===== src/rtl/switch_conditioner_if.sv =====
// Bundle of switch-side signals between the pads and the conditioner.
// The sticky change-latch pair exists only when SWCOND_STICKY_EN is defined.
interface switch_conditioner_if #(
  parameter int WIDTH = 8
);
  logic [WIDTH-1:0] sw_raw;
  logic [WIDTH-1:0] sw_stable;
  logic [WIDTH-1:0] sw_rise;
  logic [WIDTH-1:0] sw_fall;
  logic             any_change;
`ifdef SWCOND_STICKY_EN
  logic [WIDTH-1:0] chg_latch;
  logic             chg_clr;
`endif

  modport master (
    output sw_raw,
    input  sw_stable,
    input  sw_rise,
    input  sw_fall,
    input  any_change
`ifdef SWCOND_STICKY_EN
    ,
    output chg_clr,
    input  chg_latch
`endif
  );

  modport slave (
    input  sw_raw,
    output sw_stable,
    output sw_rise,
    output sw_fall,
    output any_change
`ifdef SWCOND_STICKY_EN
    ,
    input  chg_clr,
    output chg_latch
`endif
  );
endinterface


===== src/rtl/switch_conditioner.sv =====
// Two-flop synchroniser plus per-channel stability-counter debouncer with rise/fall strobes.
// Optional sticky change latch enabled by defining SWCOND_STICKY_EN.
module switch_conditioner #(
  parameter int WIDTH           = 8,
  parameter int DEBOUNCE_CYCLES = 1_000_000,
  parameter int CNT_W           = 20
) (
  input logic                clk,
  input logic                rst_n,
  switch_conditioner_if.slave bus
);

  localparam logic [CNT_W-1:0] CNT_MAX = CNT_W'(DEBOUNCE_CYCLES - 1);

  logic [WIDTH-1:0] sync1_reg;
  logic [WIDTH-1:0] sync2_reg;
  logic [WIDTH-1:0] stable_reg;
  logic [WIDTH-1:0] stable_next;
  logic [WIDTH-1:0] rise_reg;
  logic [WIDTH-1:0] rise_next;
  logic [WIDTH-1:0] fall_reg;
  logic [WIDTH-1:0] fall_next;
  logic             any_reg;
  logic             any_next;

  // Each channel owns its counter; only the proposed next stable bit leaves the block.
  for (genvar gi = 0; gi < WIDTH; gi++) begin : g_chan
    logic [CNT_W-1:0] cnt_reg;
    logic [CNT_W-1:0] cnt_next;
    logic             stable_bit_next;

    always_comb begin
      cnt_next        = cnt_reg;
      stable_bit_next = stable_reg[gi];
      if (sync2_reg[gi] == stable_reg[gi]) begin
        cnt_next = '0;
      end else if (cnt_reg == CNT_MAX) begin
        stable_bit_next = sync2_reg[gi];
        cnt_next        = '0;
      end else begin
        cnt_next = cnt_reg + 1'b1;
      end
    end

    always_ff @(posedge clk or negedge rst_n) begin
      if (!rst_n) begin
        cnt_reg <= '0;
      end else begin
        cnt_reg <= cnt_next;
      end
    end

    assign stable_next[gi] = stable_bit_next;
  end

  // Strobes come from next-vs-current so they line up with the level change.
  always_comb begin
    rise_next = stable_next & ~stable_reg;
    fall_next = ~stable_next & stable_reg;
    any_next  = |(rise_next | fall_next);
  end

  always_ff @(posedge clk or negedge rst_n) begin
    if (!rst_n) begin
      sync1_reg  <= '0;
      sync2_reg  <= '0;
      stable_reg <= '0;
      rise_reg   <= '0;
      fall_reg   <= '0;
      any_reg    <= 1'b0;
    end else begin
      sync1_reg  <= bus.sw_raw;
      sync2_reg  <= sync1_reg;
      stable_reg <= stable_next;
      rise_reg   <= rise_next;
      fall_reg   <= fall_next;
      any_reg    <= any_next;
    end
  end

  assign bus.sw_stable  = stable_reg;
  assign bus.sw_rise    = rise_reg;
  assign bus.sw_fall    = fall_reg;
  assign bus.any_change = any_reg;

`ifdef SWCOND_STICKY_EN
  logic [WIDTH-1:0] latch_reg;
  logic [WIDTH-1:0] latch_next;

  // Set is OR-ed after the clear so a coincident strobe keeps the bit high.
  always_comb begin
    latch_next = (bus.chg_clr ? '0 : latch_reg) | rise_reg | fall_reg;
  end

  always_ff @(posedge clk or negedge rst_n) begin
    if (!rst_n) begin
      latch_reg <= '0;
    end else begin
      latch_reg <= latch_next;
    end
  end

  assign bus.chg_latch = latch_reg;
`endif

endmodule

===== src/flat_wrapper.sv =====
// flat-port wrapper written by rule: the top's interface ports become plain ports
module switch_conditioner_flat 
#(
  parameter int WIDTH           = 8,
  parameter int DEBOUNCE_CYCLES = 1_000_000,
  parameter int CNT_W           = 20
)
  (clk, rst_n, bus_sw_raw, bus_sw_stable, bus_sw_rise, bus_sw_fall, bus_any_change);
  switch_conditioner_if #(.WIDTH(WIDTH)) bus_i ();
  input logic clk;
  input logic rst_n;
  input wire logic [$bits(bus_i.sw_raw)-1:0] bus_sw_raw;
  output wire logic [$bits(bus_i.sw_stable)-1:0] bus_sw_stable;
  output wire logic [$bits(bus_i.sw_rise)-1:0] bus_sw_rise;
  output wire logic [$bits(bus_i.sw_fall)-1:0] bus_sw_fall;
  output wire logic [$bits(bus_i.any_change)-1:0] bus_any_change;
  assign bus_i.sw_raw = bus_sw_raw;
  assign bus_sw_stable = bus_i.sw_stable;
  assign bus_sw_rise = bus_i.sw_rise;
  assign bus_sw_fall = bus_i.sw_fall;
  assign bus_any_change = bus_i.any_change;
  switch_conditioner #(.WIDTH(WIDTH), .DEBOUNCE_CYCLES(DEBOUNCE_CYCLES), .CNT_W(CNT_W)) u_core (.clk(clk), .rst_n(rst_n), .bus(bus_i));
endmodule

===== config.mk =====
export PLATFORM = asap7
export DESIGN_NAME = switch_conditioner_flat
export DESIGN_NICKNAME = d
export VERILOG_FILES = /design/src/rtl/switch_conditioner_if.sv /design/src/rtl/switch_conditioner.sv /design/src/flat_wrapper.sv
export SDC_FILE = /design/constraint.sdc
export NUM_CORES = 1
export LEC_CHECK = 0
export BUFFER_PORTS_ARGS = -buffer_cell BUFx2_ASAP7_75t_R
export CAP_MARGIN = 0
export CORE_ASPECT_RATIO = 0.75
export CORE_MARGIN = 0.5
export CORE_UTILIZATION = 55
export CORNER = WC
export CTS_CLUSTER_DIAMETER = 8
export DETAILED_ROUTE_END_ITERATION = 8
export PLACE_DENSITY_LB_ADDON = 0.2
export SLEW_MARGIN = 20
export SYNTH_ARGS = -nofsm -noshare
export SYNTH_HDL_FRONTEND = slang
export SYNTH_SLANG_ARGS = --single-unit

===== constraint.sdc =====
# times in ps, capacitances in fF
create_clock -name clk -period 1240 [get_ports clk]
set_clock_uncertainty 15 [all_clocks]
set_input_delay 124 -clock clk [delete_from_list [all_inputs] [get_ports clk]]
set_output_delay 124 -clock clk [all_outputs]
set_load 2 [all_outputs]

; After elaboration in Yosys (flattened, before gate mapping)
; Cells that the tools add are included.
[totals]
in_bits = 10
elab_cells = 76
regBits = 201
output_inout_bits = 25
[classes]
add_sub_neg = 8
eq_ne = 16
reduce_logical = 1
n_bitwise = 5
mux = 32
[ops]
columns = operator, count
row1 = 2-to-1 mux 20 bit, 16
row2 = adder 20 x 1 -> 20 bit (second input constant), 8
row3 = equality test 20 bit (second input constant), 8
row4 = bitwise AND 8 bit, 2
row5 = 2-to-1 mux 1 bit, 16
row6 = NOT 8 bit, 2
row7 = equality test 1 bit, 8
row8 = bitwise OR 8 bit, 1
row9 = OR reduction 8 bit, 1

; Depth between registers and ports, before layout
; Gate-level depths: netlist of run 1.
[depth]
word_depth = 7
depth_mapped = 7
mapped_depth_nobuf = 6

; Worst setup path after synthesis of run 1
; OpenSTA, ideal clock, no wires.
[synth_timing]
path_kind = flip-flop to flip-flop
start = reg u_core.g_chan[6].cnt_reg[0]
end = reg u_core.g_chan[6].cnt_reg[19]
stages_incl_launch_ff = 7
n_path_buf = 0
setup_ps = 34.3
period_less_slack_ps = 609.2
slack_ps = 630.8
arrival_time_ps = 559.9
required_time_ps = 1190.7
cell_sequence = DFFASRHQNx1 > OR5x1 > OR5x1 > OR5x1 > OR5x1 > XOR2x2 > AND2x2
[synth_via]
elab_chain_cells = 3
word_cells_on_any_way = 4
classes_between = add/sub (1) / eq/ne (1) / mux (2)
[synth_lines]
columns = item, line
row1 = "start, declared", switch_conditioner.sv:28  ; logic [CNT_W-1:0] cnt_reg;
row2 = "start signal, assigned", switch_conditioner.sv:49  ; cnt_reg <= cnt_next;
row3 = adder 20 x 1 -> 20 bit or equality test 20 bit (tied branches), "switch_conditioner.sv:41, switch_conditioner.sv:37"
row4 = 2-to-1 mux 20 bit *, switch_conditioner.sv:37  ; end else if (cnt_reg == CNT_MAX) begin
row5 = 2-to-1 mux 20 bit *, switch_conditioner.sv:35  ; if (sync2_reg[gi] == stable_reg[gi]) begin
row6 = net u_core.g_chan[6].cnt_next[19], switch_conditioner.sv:29  ; logic [CNT_W-1:0] cnt_next;
; The timed path passes the listed nets; every way through them passes the cells marked *.

; Final worst setup path of run 1
; Same ends and word-level chain as after synthesis.

==> metrics.yaml, run 1 <==
power_density_nw_per_um2: 1450
reg2reg_from: "u_core.g_chan[6].cnt_reg[0]"
min_path_type: "in -> async"
rows: 50
dp_hpwl_um: 1390
clkTransAtPathRegs_ps: 23
clkPwrFrac: 0.527
synthDistinctLibCells: 23
end_kind: "register"
holdWs_ps: 16.2
cpMaxStageDelayCell: "DFFASRHQNx1"
wl_per_cell_um: 1.65
cts_buffer_depth: 3
drv_cap: 0
crit_buf_inv: 0
ir_drop_uv: 557
die_h_um: 14.6
swShare: 0.275
status: "complete, no violations"
largest_register_ffs: 160
hold_viol_final: 0
power_frac_seq: 0.405
critPathArrivalTime_ps: 725
rsz0062_at_grt: "false"
drive_gt1_frac: 0.200
worst_path_most_repeated_cell: "OR5x1"
grt_pass1_wl_um: 3420
mostFrequentLayoutCells: "DFFASRHQNx1, TIEHIx1, AND3x1, NAND2x1, INVx1"
critPathLaunch: "u_core.g_chan[6].cnt_reg[0]"
netSwitchingPower_uw: 62.2
cp_cell_sequence: "OR5x1 -> OR5x1 -> OR5x1 -> OR5x1 -> XOR2x2 -> AND2x2"
comb_power_share: 0.069
post-route-min-period_ps: 629
finalNetCount: 1124
slew_violations: 0
cts_max_level: 1
post-route-period-util: 0.507
num_vias: 8419
clock-sinks: 201
place_congestion: 0.549
grt_max_degree: 89
ys_seq_area_frac: 0.566
postCtsSetupBuffers: 0
synth-seq-cells: 201
p_leak_nw: 1490
synth_top_area_frac: 0.566
cts_root_buffer: "BUFx4"
routed_via_density: 6.86
drcViolationCount: 0
drt_wl_total_um: 2030
cts_inserted_buffers: 24
worst-r2r-setup-slack_ps: 611
clock_latency_ps: 139
crit_family: "simple AND/OR/NAND/NOR gates"
num-fill-cells: 1250
slew_headroom: 0.296
r2r-end: "u_core.g_chan[6].cnt_reg[19]"
synthToLayoutAreaGrowth_pct: 15.7
firstDrtPassIters: 3
overflow: 0
diodes: 0
ios: 35
yosysTopAreaCell: "DFFASRHQNx1"
synthCells: 847
p_int_uw: 163
max_freq_mhz: 1590
netlist_area_um2: 135
drtAntennaViolNets: 0
worst_pin_slew_ps: 225
m2_length_um: 842
fp.dieArea_um2: 278
ys_warn_count: 1
start_util: 0.555
critical_path_class: "reg -> reg"
cts_tree: "built"
synth.avg_cell_area_um2: 0.159
worstSetupStartpointType: "register"
r2r_cells: 6
m3WireLength_um: 958
first_iter_violations: 290
die_w_um: 19.1
route.m4.wl_um: 173
core_area_um2: 243
crit_path_max_incr_delay_ps: 116
critPathMaxFanout: 5
ys_top_cells_by_area: "DFFASRHQNx1, AND3x1, NAND2x1, XOR2x2, OR3x1"
grt_pass1_vias: 7530
setup_violations: 0
critPathRequiredTime_ps: 1336
setup_tns_ps: 0
track_usage: 0.0911
io_buffer_count: 34
-- metal layers --
layer / part of all wire / vias to the layer above / global-route usage
M1: - / 3197 / -
M2: 0.41 / 4744 / 0.244
M3: 0.47 / 410 / 0.170
M4: 0.085 / 68 / 0.0191
M5: 0.027 / 0 / 0.0193
M6: 0 / 0 / 0
M7: 0 / - / 0
-- synth_stat cells, drive strengths merged --
library cell	n
INV	80
OAI21	28
AOI21	1
OR4	17
AND4	16
OR2	40
AO22	3
AND5	11
AND2	42
AO221	1
XOR2	32
OR3	58
AND3	144
NOR2	21
OA21	8
OR5	20
DFFASRHQN	201
OA211	1
BUF	14
TIEHI	1
NAND2	97
XNOR2	11
-- how the worst max path moves through the flow --
stage,endpoint,slack [ps],cells after the start
final,u_core.g_chan[6].cnt_reg[19],611,6
after global routing,u_core.g_chan[6].cnt_reg[19],594,6
after CTS,u_core.g_chan[6].cnt_reg[19],609,6
after detailed placement,u_core.g_chan[6].cnt_reg[19],608,6
after global placement,u_core.g_chan[6].cnt_reg[19],615,6
after floorplan,u_core.g_chan[6].cnt_reg[19],631,6
-- kinds of logic after synthesis --
logic type | share of synthesized area
AND/OR/NAND/NOR | 0.313
other | 0.000325
flip-flops | 0.566
AO/OA/AOI/OAI | 0.0360
XOR/XNOR | 0.0515
buffers and inverters | 0.0336
-- what timing repair did --
item	4_1_cts	5_1_grt
endpoints found under the hold margin	30	0
hold buffers	17	0
endpoints found under the setup margin	0	0
gates resized for setup	0	0
-- stage by stage --
step	total power [mW]	util	worst slack [ps]	instance area, um2	std cells
after floorplan	0.104	-	631	143	1047
after global placement	0.108	0.610	615	148	1169
after detailed placement	0.108	0.610	608	148	1169
after CTS	0.228	0.640	609	155	1226
after global routing	0.234	0.642	594	156	1228
final	0.226	0.642	611	156	1228
-- power groups by stage --
stage / registers (mW) / logic, mW / clock network (mW)
floorplan: 0.0934 / 0.0104 / 0
global placement: 0.0936 / 0.0142 / 0
detailed placement: 0.0937 / 0.0143 / 0
CTS: 0.0916 / 0.0151 / 0.121
global route: 0.0918 / 0.0167 / 0.126
finish: 0.0917 / 0.0155 / 0.119
-- cell type report --
| type | count | area, um2 | share of cell area |
|---|---|---|---|
| tie | 201 | 8.79 | 0.0564 |
| timing repair buffer | 55 | 4.52 | 0.0290 |
| tap | 100 | 2.92 | 0.0187 |
| multi-input combinational | 551 | 53.9 | 0.346 |
| sequential | 201 | 76.2 | 0.489 |
| inverter | 80 | 3.50 | 0.0225 |
| clock inverter | 2 | 0.146 | 0.000936 |
| clock buffer | 38 | 5.80 | 0.0372 |
-- worst register-to-register path, stage by stage (launching register included) --
cell and delay [ps]:
DFFASRHQNx1 116, OR5x1 103, OR5x1 100, OR5x1 100
OR5x1 87, XOR2x2 55, AND2x2 27
No activity file was read; power rests on OpenSTA's default activity.
==> inputs of run 2 (changes only) <==
==> constraint.sdc (replaced) <==
# times in ps, capacitances in fF
create_clock -name clk -period 660 [get_ports clk]
set_clock_uncertainty 15 [all_clocks]
set_input_delay 66 -clock clk [delete_from_list [all_inputs] [get_ports clk]]
set_output_delay 66 -clock clk [all_outputs]
set_load 2 [all_outputs]
==> metrics.yaml, run 2 (synthesized netlist as in run 1, its figures left out) <==
die_w_um: 19.1  # unchanged
drcViolationCount: 0  # unchanged
wl_per_cell_um: 1.67  # +1.4%
crit_family: "simple AND/OR/NAND/NOR gates"
overflow: 0  # unchanged
slew_headroom: 0.294  # -0.00280
cp_cell_sequence: "OR5x1 -> OR5x1 -> OR5x1 -> BUFx2 -> OR4x1 -> NAND2x1 -> AND3x1"
power_density_nw_per_um2: 2670  # +84%
dp_hpwl_um: 1410  # +1.4%
fp.dieArea_um2: 278  # unchanged
routed_via_density: 6.85  # about the same
num_vias: 8550  # +1.6%
post-route-min-period_ps: 612  # -16.9 ps
ios: 35  # unchanged
slew_violations: 0  # unchanged
failed_checks: "hold timing"
dpl_worst_slack_ps: 51.4  # -557 ps
postCtsHoldBufs: 35  # +18
io_buffer_count: 34  # unchanged
postCtsSetupBuffers: 0  # unchanged
setup_tns_ps: 0  # unchanged
ir_drop_uv: 967  # +74%
start_util: 0.555  # unchanged
rows: 50  # unchanged
first_iter_violations: 208  # -28%
firstDrtPassIters: 4  # +1
crit_path_max_incr_delay_ps: 112  # -4 ps
drtAntennaViolNets: 0  # unchanged
worst-r2r-setup-slack_ps: 48  # -563 ps
drive_gt1_frac: 0.214  # +0.0139
die_h_um: 14.6  # unchanged
min_path_type: "in -> async"
critPathArrivalTime_ps: 704  # -21 ps
grt_pass1_wl_um: 3510  # +2.8%
post-route-period-util: 0.928  # +0.420
worst_path_most_repeated_cell: "OR5x1"
p_leak_nw: 1500  # +0.80%
synthToLayoutAreaGrowth_pct: 16.5
status: "finished with violations"
cts_max_level: 1  # unchanged
timing.final.ws_setup_ps: 47.7  # -563 ps
cts_buffer_depth: 3  # unchanged
worstSetupStartpointType: "register"
track_usage: 0.0932  # +0.00213
grt_pass1_vias: 7750  # +2.9%
cpMaxStageDelayCell: "DFFASRHQNx1"
finalNetCount: 1145  # +1.9%
hold_viol_final: 3  # +3
clock_latency_ps: 138  # about the same
cts_root_buffer: "BUFx4"
place_congestion: 0.529  # -3.6%
clock-sinks: 201  # unchanged
critPathMaxFanout: 5  # unchanged
crit_buf_inv: 1  # +1
worst_pin_slew_ps: 226  # +0.896 ps
grt_max_degree: 75  # -16%
mostFrequentLayoutCells: "DFFASRHQNx1, TIEHIx1, AND3x1, NAND2x1, BUFx2"
critical_path_class: "reg -> reg"
core_area_um2: 243  # unchanged
fin_cells: 1248  # +1.6%
end_kind: "register"
cts_inserted_buffers: 24  # unchanged
holdWs_ps: -2.61  # -18.8 ps
setup_violations: 0  # unchanged
max_freq_mhz: 1630  # +2.8%
drt_wl_total_um: 2090  # +3.0%
largest_register_ffs: 160  # unchanged
diodes: 0  # unchanged
dp_cells: 1174  # +0.43%
drv_cap: 0  # unchanged
rsz0062_at_grt: "false"
clkTransAtPathRegs_ps: 23  # about the same
critPathRequiredTime_ps: 752  # -584 ps
cts_tree: "built"
## run 2: layer usage
| metal | track usage | up-vias | part of all wire | wire [um] |
|---|---|---|---|---|
| M7 | 0 | - | 0 | 0 |
| M4 | 0.0174 | 60 | 0.075 | 157 |
| M5 | 0.0186 | 0 | 0.028 | 58 |
| M3 | 0.183 | 404 | 0.49 | 1020 |
| M6 | 0 | 0 | 0 | 0 |
| M2 | 0.242 | 4847 | 0.41 | 855 |
| M1 | - | 3239 | - | - |
## run 2: power breakdown
part | total, mW | internal [mW] | leakage (nW) | switching (mW)
clock network | 0.218 | 0.125 | 103 | 0.0927
registers | 0.172 | 0.167 | 378 | 0.00428
logic | 0.0295 | 0.00964 | 1020 | 0.0188
total | 0.419 | 0.302 | 1500 | 0.116
## run 2: path summary, 6_finish.rpt
path                                        startpoint                      endpoint  cells past startpoint
setup / recovery           u_core.g_chan[6].cnt_reg[1]  u_core.g_chan[6].cnt_reg[18]                      7
hold / removal                                   rst_n  u_core.g_chan[4].cnt_reg[13]                      4
setup reg to reg           u_core.g_chan[6].cnt_reg[1]  u_core.g_chan[6].cnt_reg[18]                      7
hold reg to reg                    u_core.sync1_reg[4]           u_core.sync2_reg[4]                      1
max in group asynchronous                        rst_n           u_core.sync2_reg[1]                      4
min in group clk                         bus_sw_raw[6]           u_core.sync1_reg[6]                      5
## run 2: layout make-up
type,count,area (um2)
clock buffers,39,5.72
fillers,1242,85.8
inverters,80,3.50
multi-input cells,551,53.9
flip-flops and latches,201,76.2
well taps,100,2.92
tie cells,201,8.79
repair buffers,76,5.86
## run 2: tightest hold or removal path: cells and delay by family
kind / cells / cell delay, ps
buffers and inverters: 4 / 127
## run 2: metrics by stage
stage                     hold WS [ps]  area (um2)  utilization  total power [mW]
after global placement            52.4         149        0.612             0.202
after global routing              2.06         157        0.646             0.434
final                            -2.61         157        0.646             0.419
after floorplan                   22.8         143            -             0.194
after detailed placement          52.7         149        0.612             0.202
after CTS                         8.48         157        0.646             0.421
==> inputs of run 3 (changes only) <==
--- a/config.mk
+++ b/config.mk
@@ -7,7 +7,7 @@
 export LEC_CHECK = 0
 export BUFFER_PORTS_ARGS = -buffer_cell BUFx2_ASAP7_75t_R
 export CAP_MARGIN = 0
-export CORE_ASPECT_RATIO = 0.75
+export CORE_ASPECT_RATIO = 0.9
 export CORE_MARGIN = 0.5
 export CORE_UTILIZATION = 55
 export CORNER = WC
==> metrics.yaml, run 3 (synthesized netlist as in run 1, its figures left out) <==
drcViolationCount: 0  # unchanged
grt_pass1_vias: 7694  # -0.72%
num_vias: 8488  # -0.73%
finalNetCount: 1146  # +0.087%
start_util: 0.563  # +0.00791
dp_hpwl_um: 1360  # -3.3%
cts_max_level: 1  # unchanged
fin_cells: 1263  # +1.2%
m3WireLength_um: 1010  # -0.88%
largest_register_ffs: 160  # unchanged
slew_headroom: 0.299  # +0.00577
critPathArrivalTime_ps: 712  # +7 ps
comb_power_share: 0.066  # -0.004
holdWs_ps: 14.1  # +16.7 ps
track_usage: 0.0928  # -0.000444
p_leak_nw: 1520  # +1.7%
route.m4.wl_um: 182  # +16%
rsz0062_at_grt: "false"
fp.dieArea_um2: 277  # -0.10%
setup_violations: 0  # unchanged
ir_drop_uv: 2250  # +130%
grt_max_degree: 81  # +8.0%
final_area_um2: 158  # +0.97%
hold_viol_final: 0  # -3
critical_path_class: "reg -> reg"
crit_path_max_incr_delay_ps: 114  # about the same
m2_length_um: 817  # -4.4%
core_area_um2: 239  # -1.4%
firstDrtPassIters: 3  # -1
cts_buffer_depth: 3  # unchanged
grt_pass1_wl_um: 3490  # -0.60%
post_dp_cell_area_um2: 149  # +0.13%
die_w_um: 17.5  # -8.3%
wl_per_cell_um: 1.63  # -2.6%
diodes: 0  # unchanged
critPathRequiredTime_ps: 755  # +4 ps
rows: 54  # +8.0%
p_int_uw: 329  # +9.0%
dp_cells: 1181  # +0.60%
power_frac_seq: 0.380  # -0.030
cts_inserted_buffers: 25  # +4.2%
worst_pin_slew_ps: 224  # -1.85 ps
clkTransAtPathRegs_ps: 23  # about the same
die_h_um: 15.8  # +8.9%
setup_tns_ps: 0  # unchanged
netSwitchingPower_uw: 122  # +5.0%
ios: 35  # unchanged
crit_buf_inv: 1  # unchanged
clkPwrFrac: 0.555  # +0.035
critPathMaxFanout: 5  # unchanged
first_iter_violations: 211  # +1.4%
worst_path_most_repeated_cell: "OR5x1"
end_kind: "register"
clock-sinks: 201  # unchanged
drive_gt1_frac: 0.219  # +0.00476
min_path_type: "in -> reg"
slew_violations: 0  # unchanged
status: "complete, no violations"
mostFrequentLayoutCells: "DFFASRHQNx1, TIEHIx1, AND3x1, NAND2x1"
place_congestion: 0.544  # +2.8%
synthToLayoutAreaGrowth_pct: 17.6
cp_cell_sequence: "OR5x1 -> OR5x1 -> OR5x1 -> BUFx2 -> OR4x1 -> NAND2x1 -> AND3x1"
drt_wl_total_um: 2060  # -1.4%
cts_root_buffer: "BUFx4"
cts_tree: "built"
post-route-period-util: 0.934  # +0.00577
worstSetupStartpointType: "register"
cpMaxStageDelayCell: "DFFASRHQNx1"
overflow: 0  # unchanged
drv_cap: 0  # unchanged
postCtsSetupBuffers: 0  # unchanged
crit_family: "simple AND/OR/NAND/NOR gates"
swShare: 0.269  # -0.00720
routed_via_density: 6.72  # -1.9%
io_buffer_count: 34  # unchanged
power_density_nw_per_um2: 2850  # +6.8%
clock_latency_ps: 141  # +3 ps
post-route-min-period_ps: 616  # +3.81 ps
drtAntennaViolNets: 0  # unchanged
max_freq_mhz: 1620  # -0.62%
## run 3: metrics by stage
step,utilization,power [mW],setup slack [ps]
3_5_place_dp,0.621,0.202,51.0
4_1_cts,0.662,0.455,46.2
6_report,0.662,0.452,43.9
3_3_place_gp,0.621,0.202,58.7
5_1_grt,0.662,0.467,32.9
2_1_floorplan,-,0.194,50.8
## run 3: worst paths after layout
kind | from | endpoint | cells after the start | slack, ps
max in group asynchronous | rst_n | u_core.g_chan[4].cnt_reg[13] | 5 | 520
min | bus_sw_raw[7] | u_core.sync1_reg[7] | 5 | 14
min in group asynchronous | rst_n | u_core.g_chan[5].cnt_reg[0] | 5 | 17
max reg2reg | u_core.g_chan[6].cnt_reg[1] | u_core.g_chan[6].cnt_reg[18] | 7 | 44
min reg2reg | u_core.sync1_reg[0] | u_core.sync2_reg[0] | 1 | 49
max | u_core.g_chan[6].cnt_reg[1] | u_core.g_chan[6].cnt_reg[18] | 7 | 44
## run 3: final cells by class
class | instances | area (um2)
tap | 108 | 3.15
clock buffer | 44 | 6.78
fill | 1223 | 80.9
clock inverter | 2 | 0.190
tie | 201 | 8.79
inverter | 80 | 3.50
timing repair buffer | 76 | 5.89
sequential | 201 | 76.2
multi-input combinational | 551 | 53.9
## run 3: layer usage
layer,part of all wire,GRT usage
M6,0,0
M7,0,0
M3,0.49,0.182
M2,0.40,0.239
M4,0.088,0.0204
M5,0.025,0.0180
## run 3: power groups by stage
| stage | clock network (mW) | logic [mW] | registers, mW |
|---|---|---|---|
| after floorplan | 0 | 0.0187 | 0.175 |
| after global placement | 0 | 0.0263 | 0.175 |
| after detailed placement | 0 | 0.0263 | 0.176 |
| after CTS | 0.254 | 0.0293 | 0.172 |
| after global routing | 0.264 | 0.0317 | 0.172 |
| final | 0.251 | 0.0296 | 0.172 |
## run 3: worst reg2reg max path, delay by kind of cell (launching register included)
kind	cells	stage delay (ps)
flops	1	114
simple gates	6	415
buf+inv	1	43
## run 3: repair_timing
| action | in CTS | in global routing |
|---|---|---|
| hold buffers | 36 | 0 |
| endpoints found under the setup margin | 0 | 0 |
| endpoints found under the hold margin | 88 | 0 |
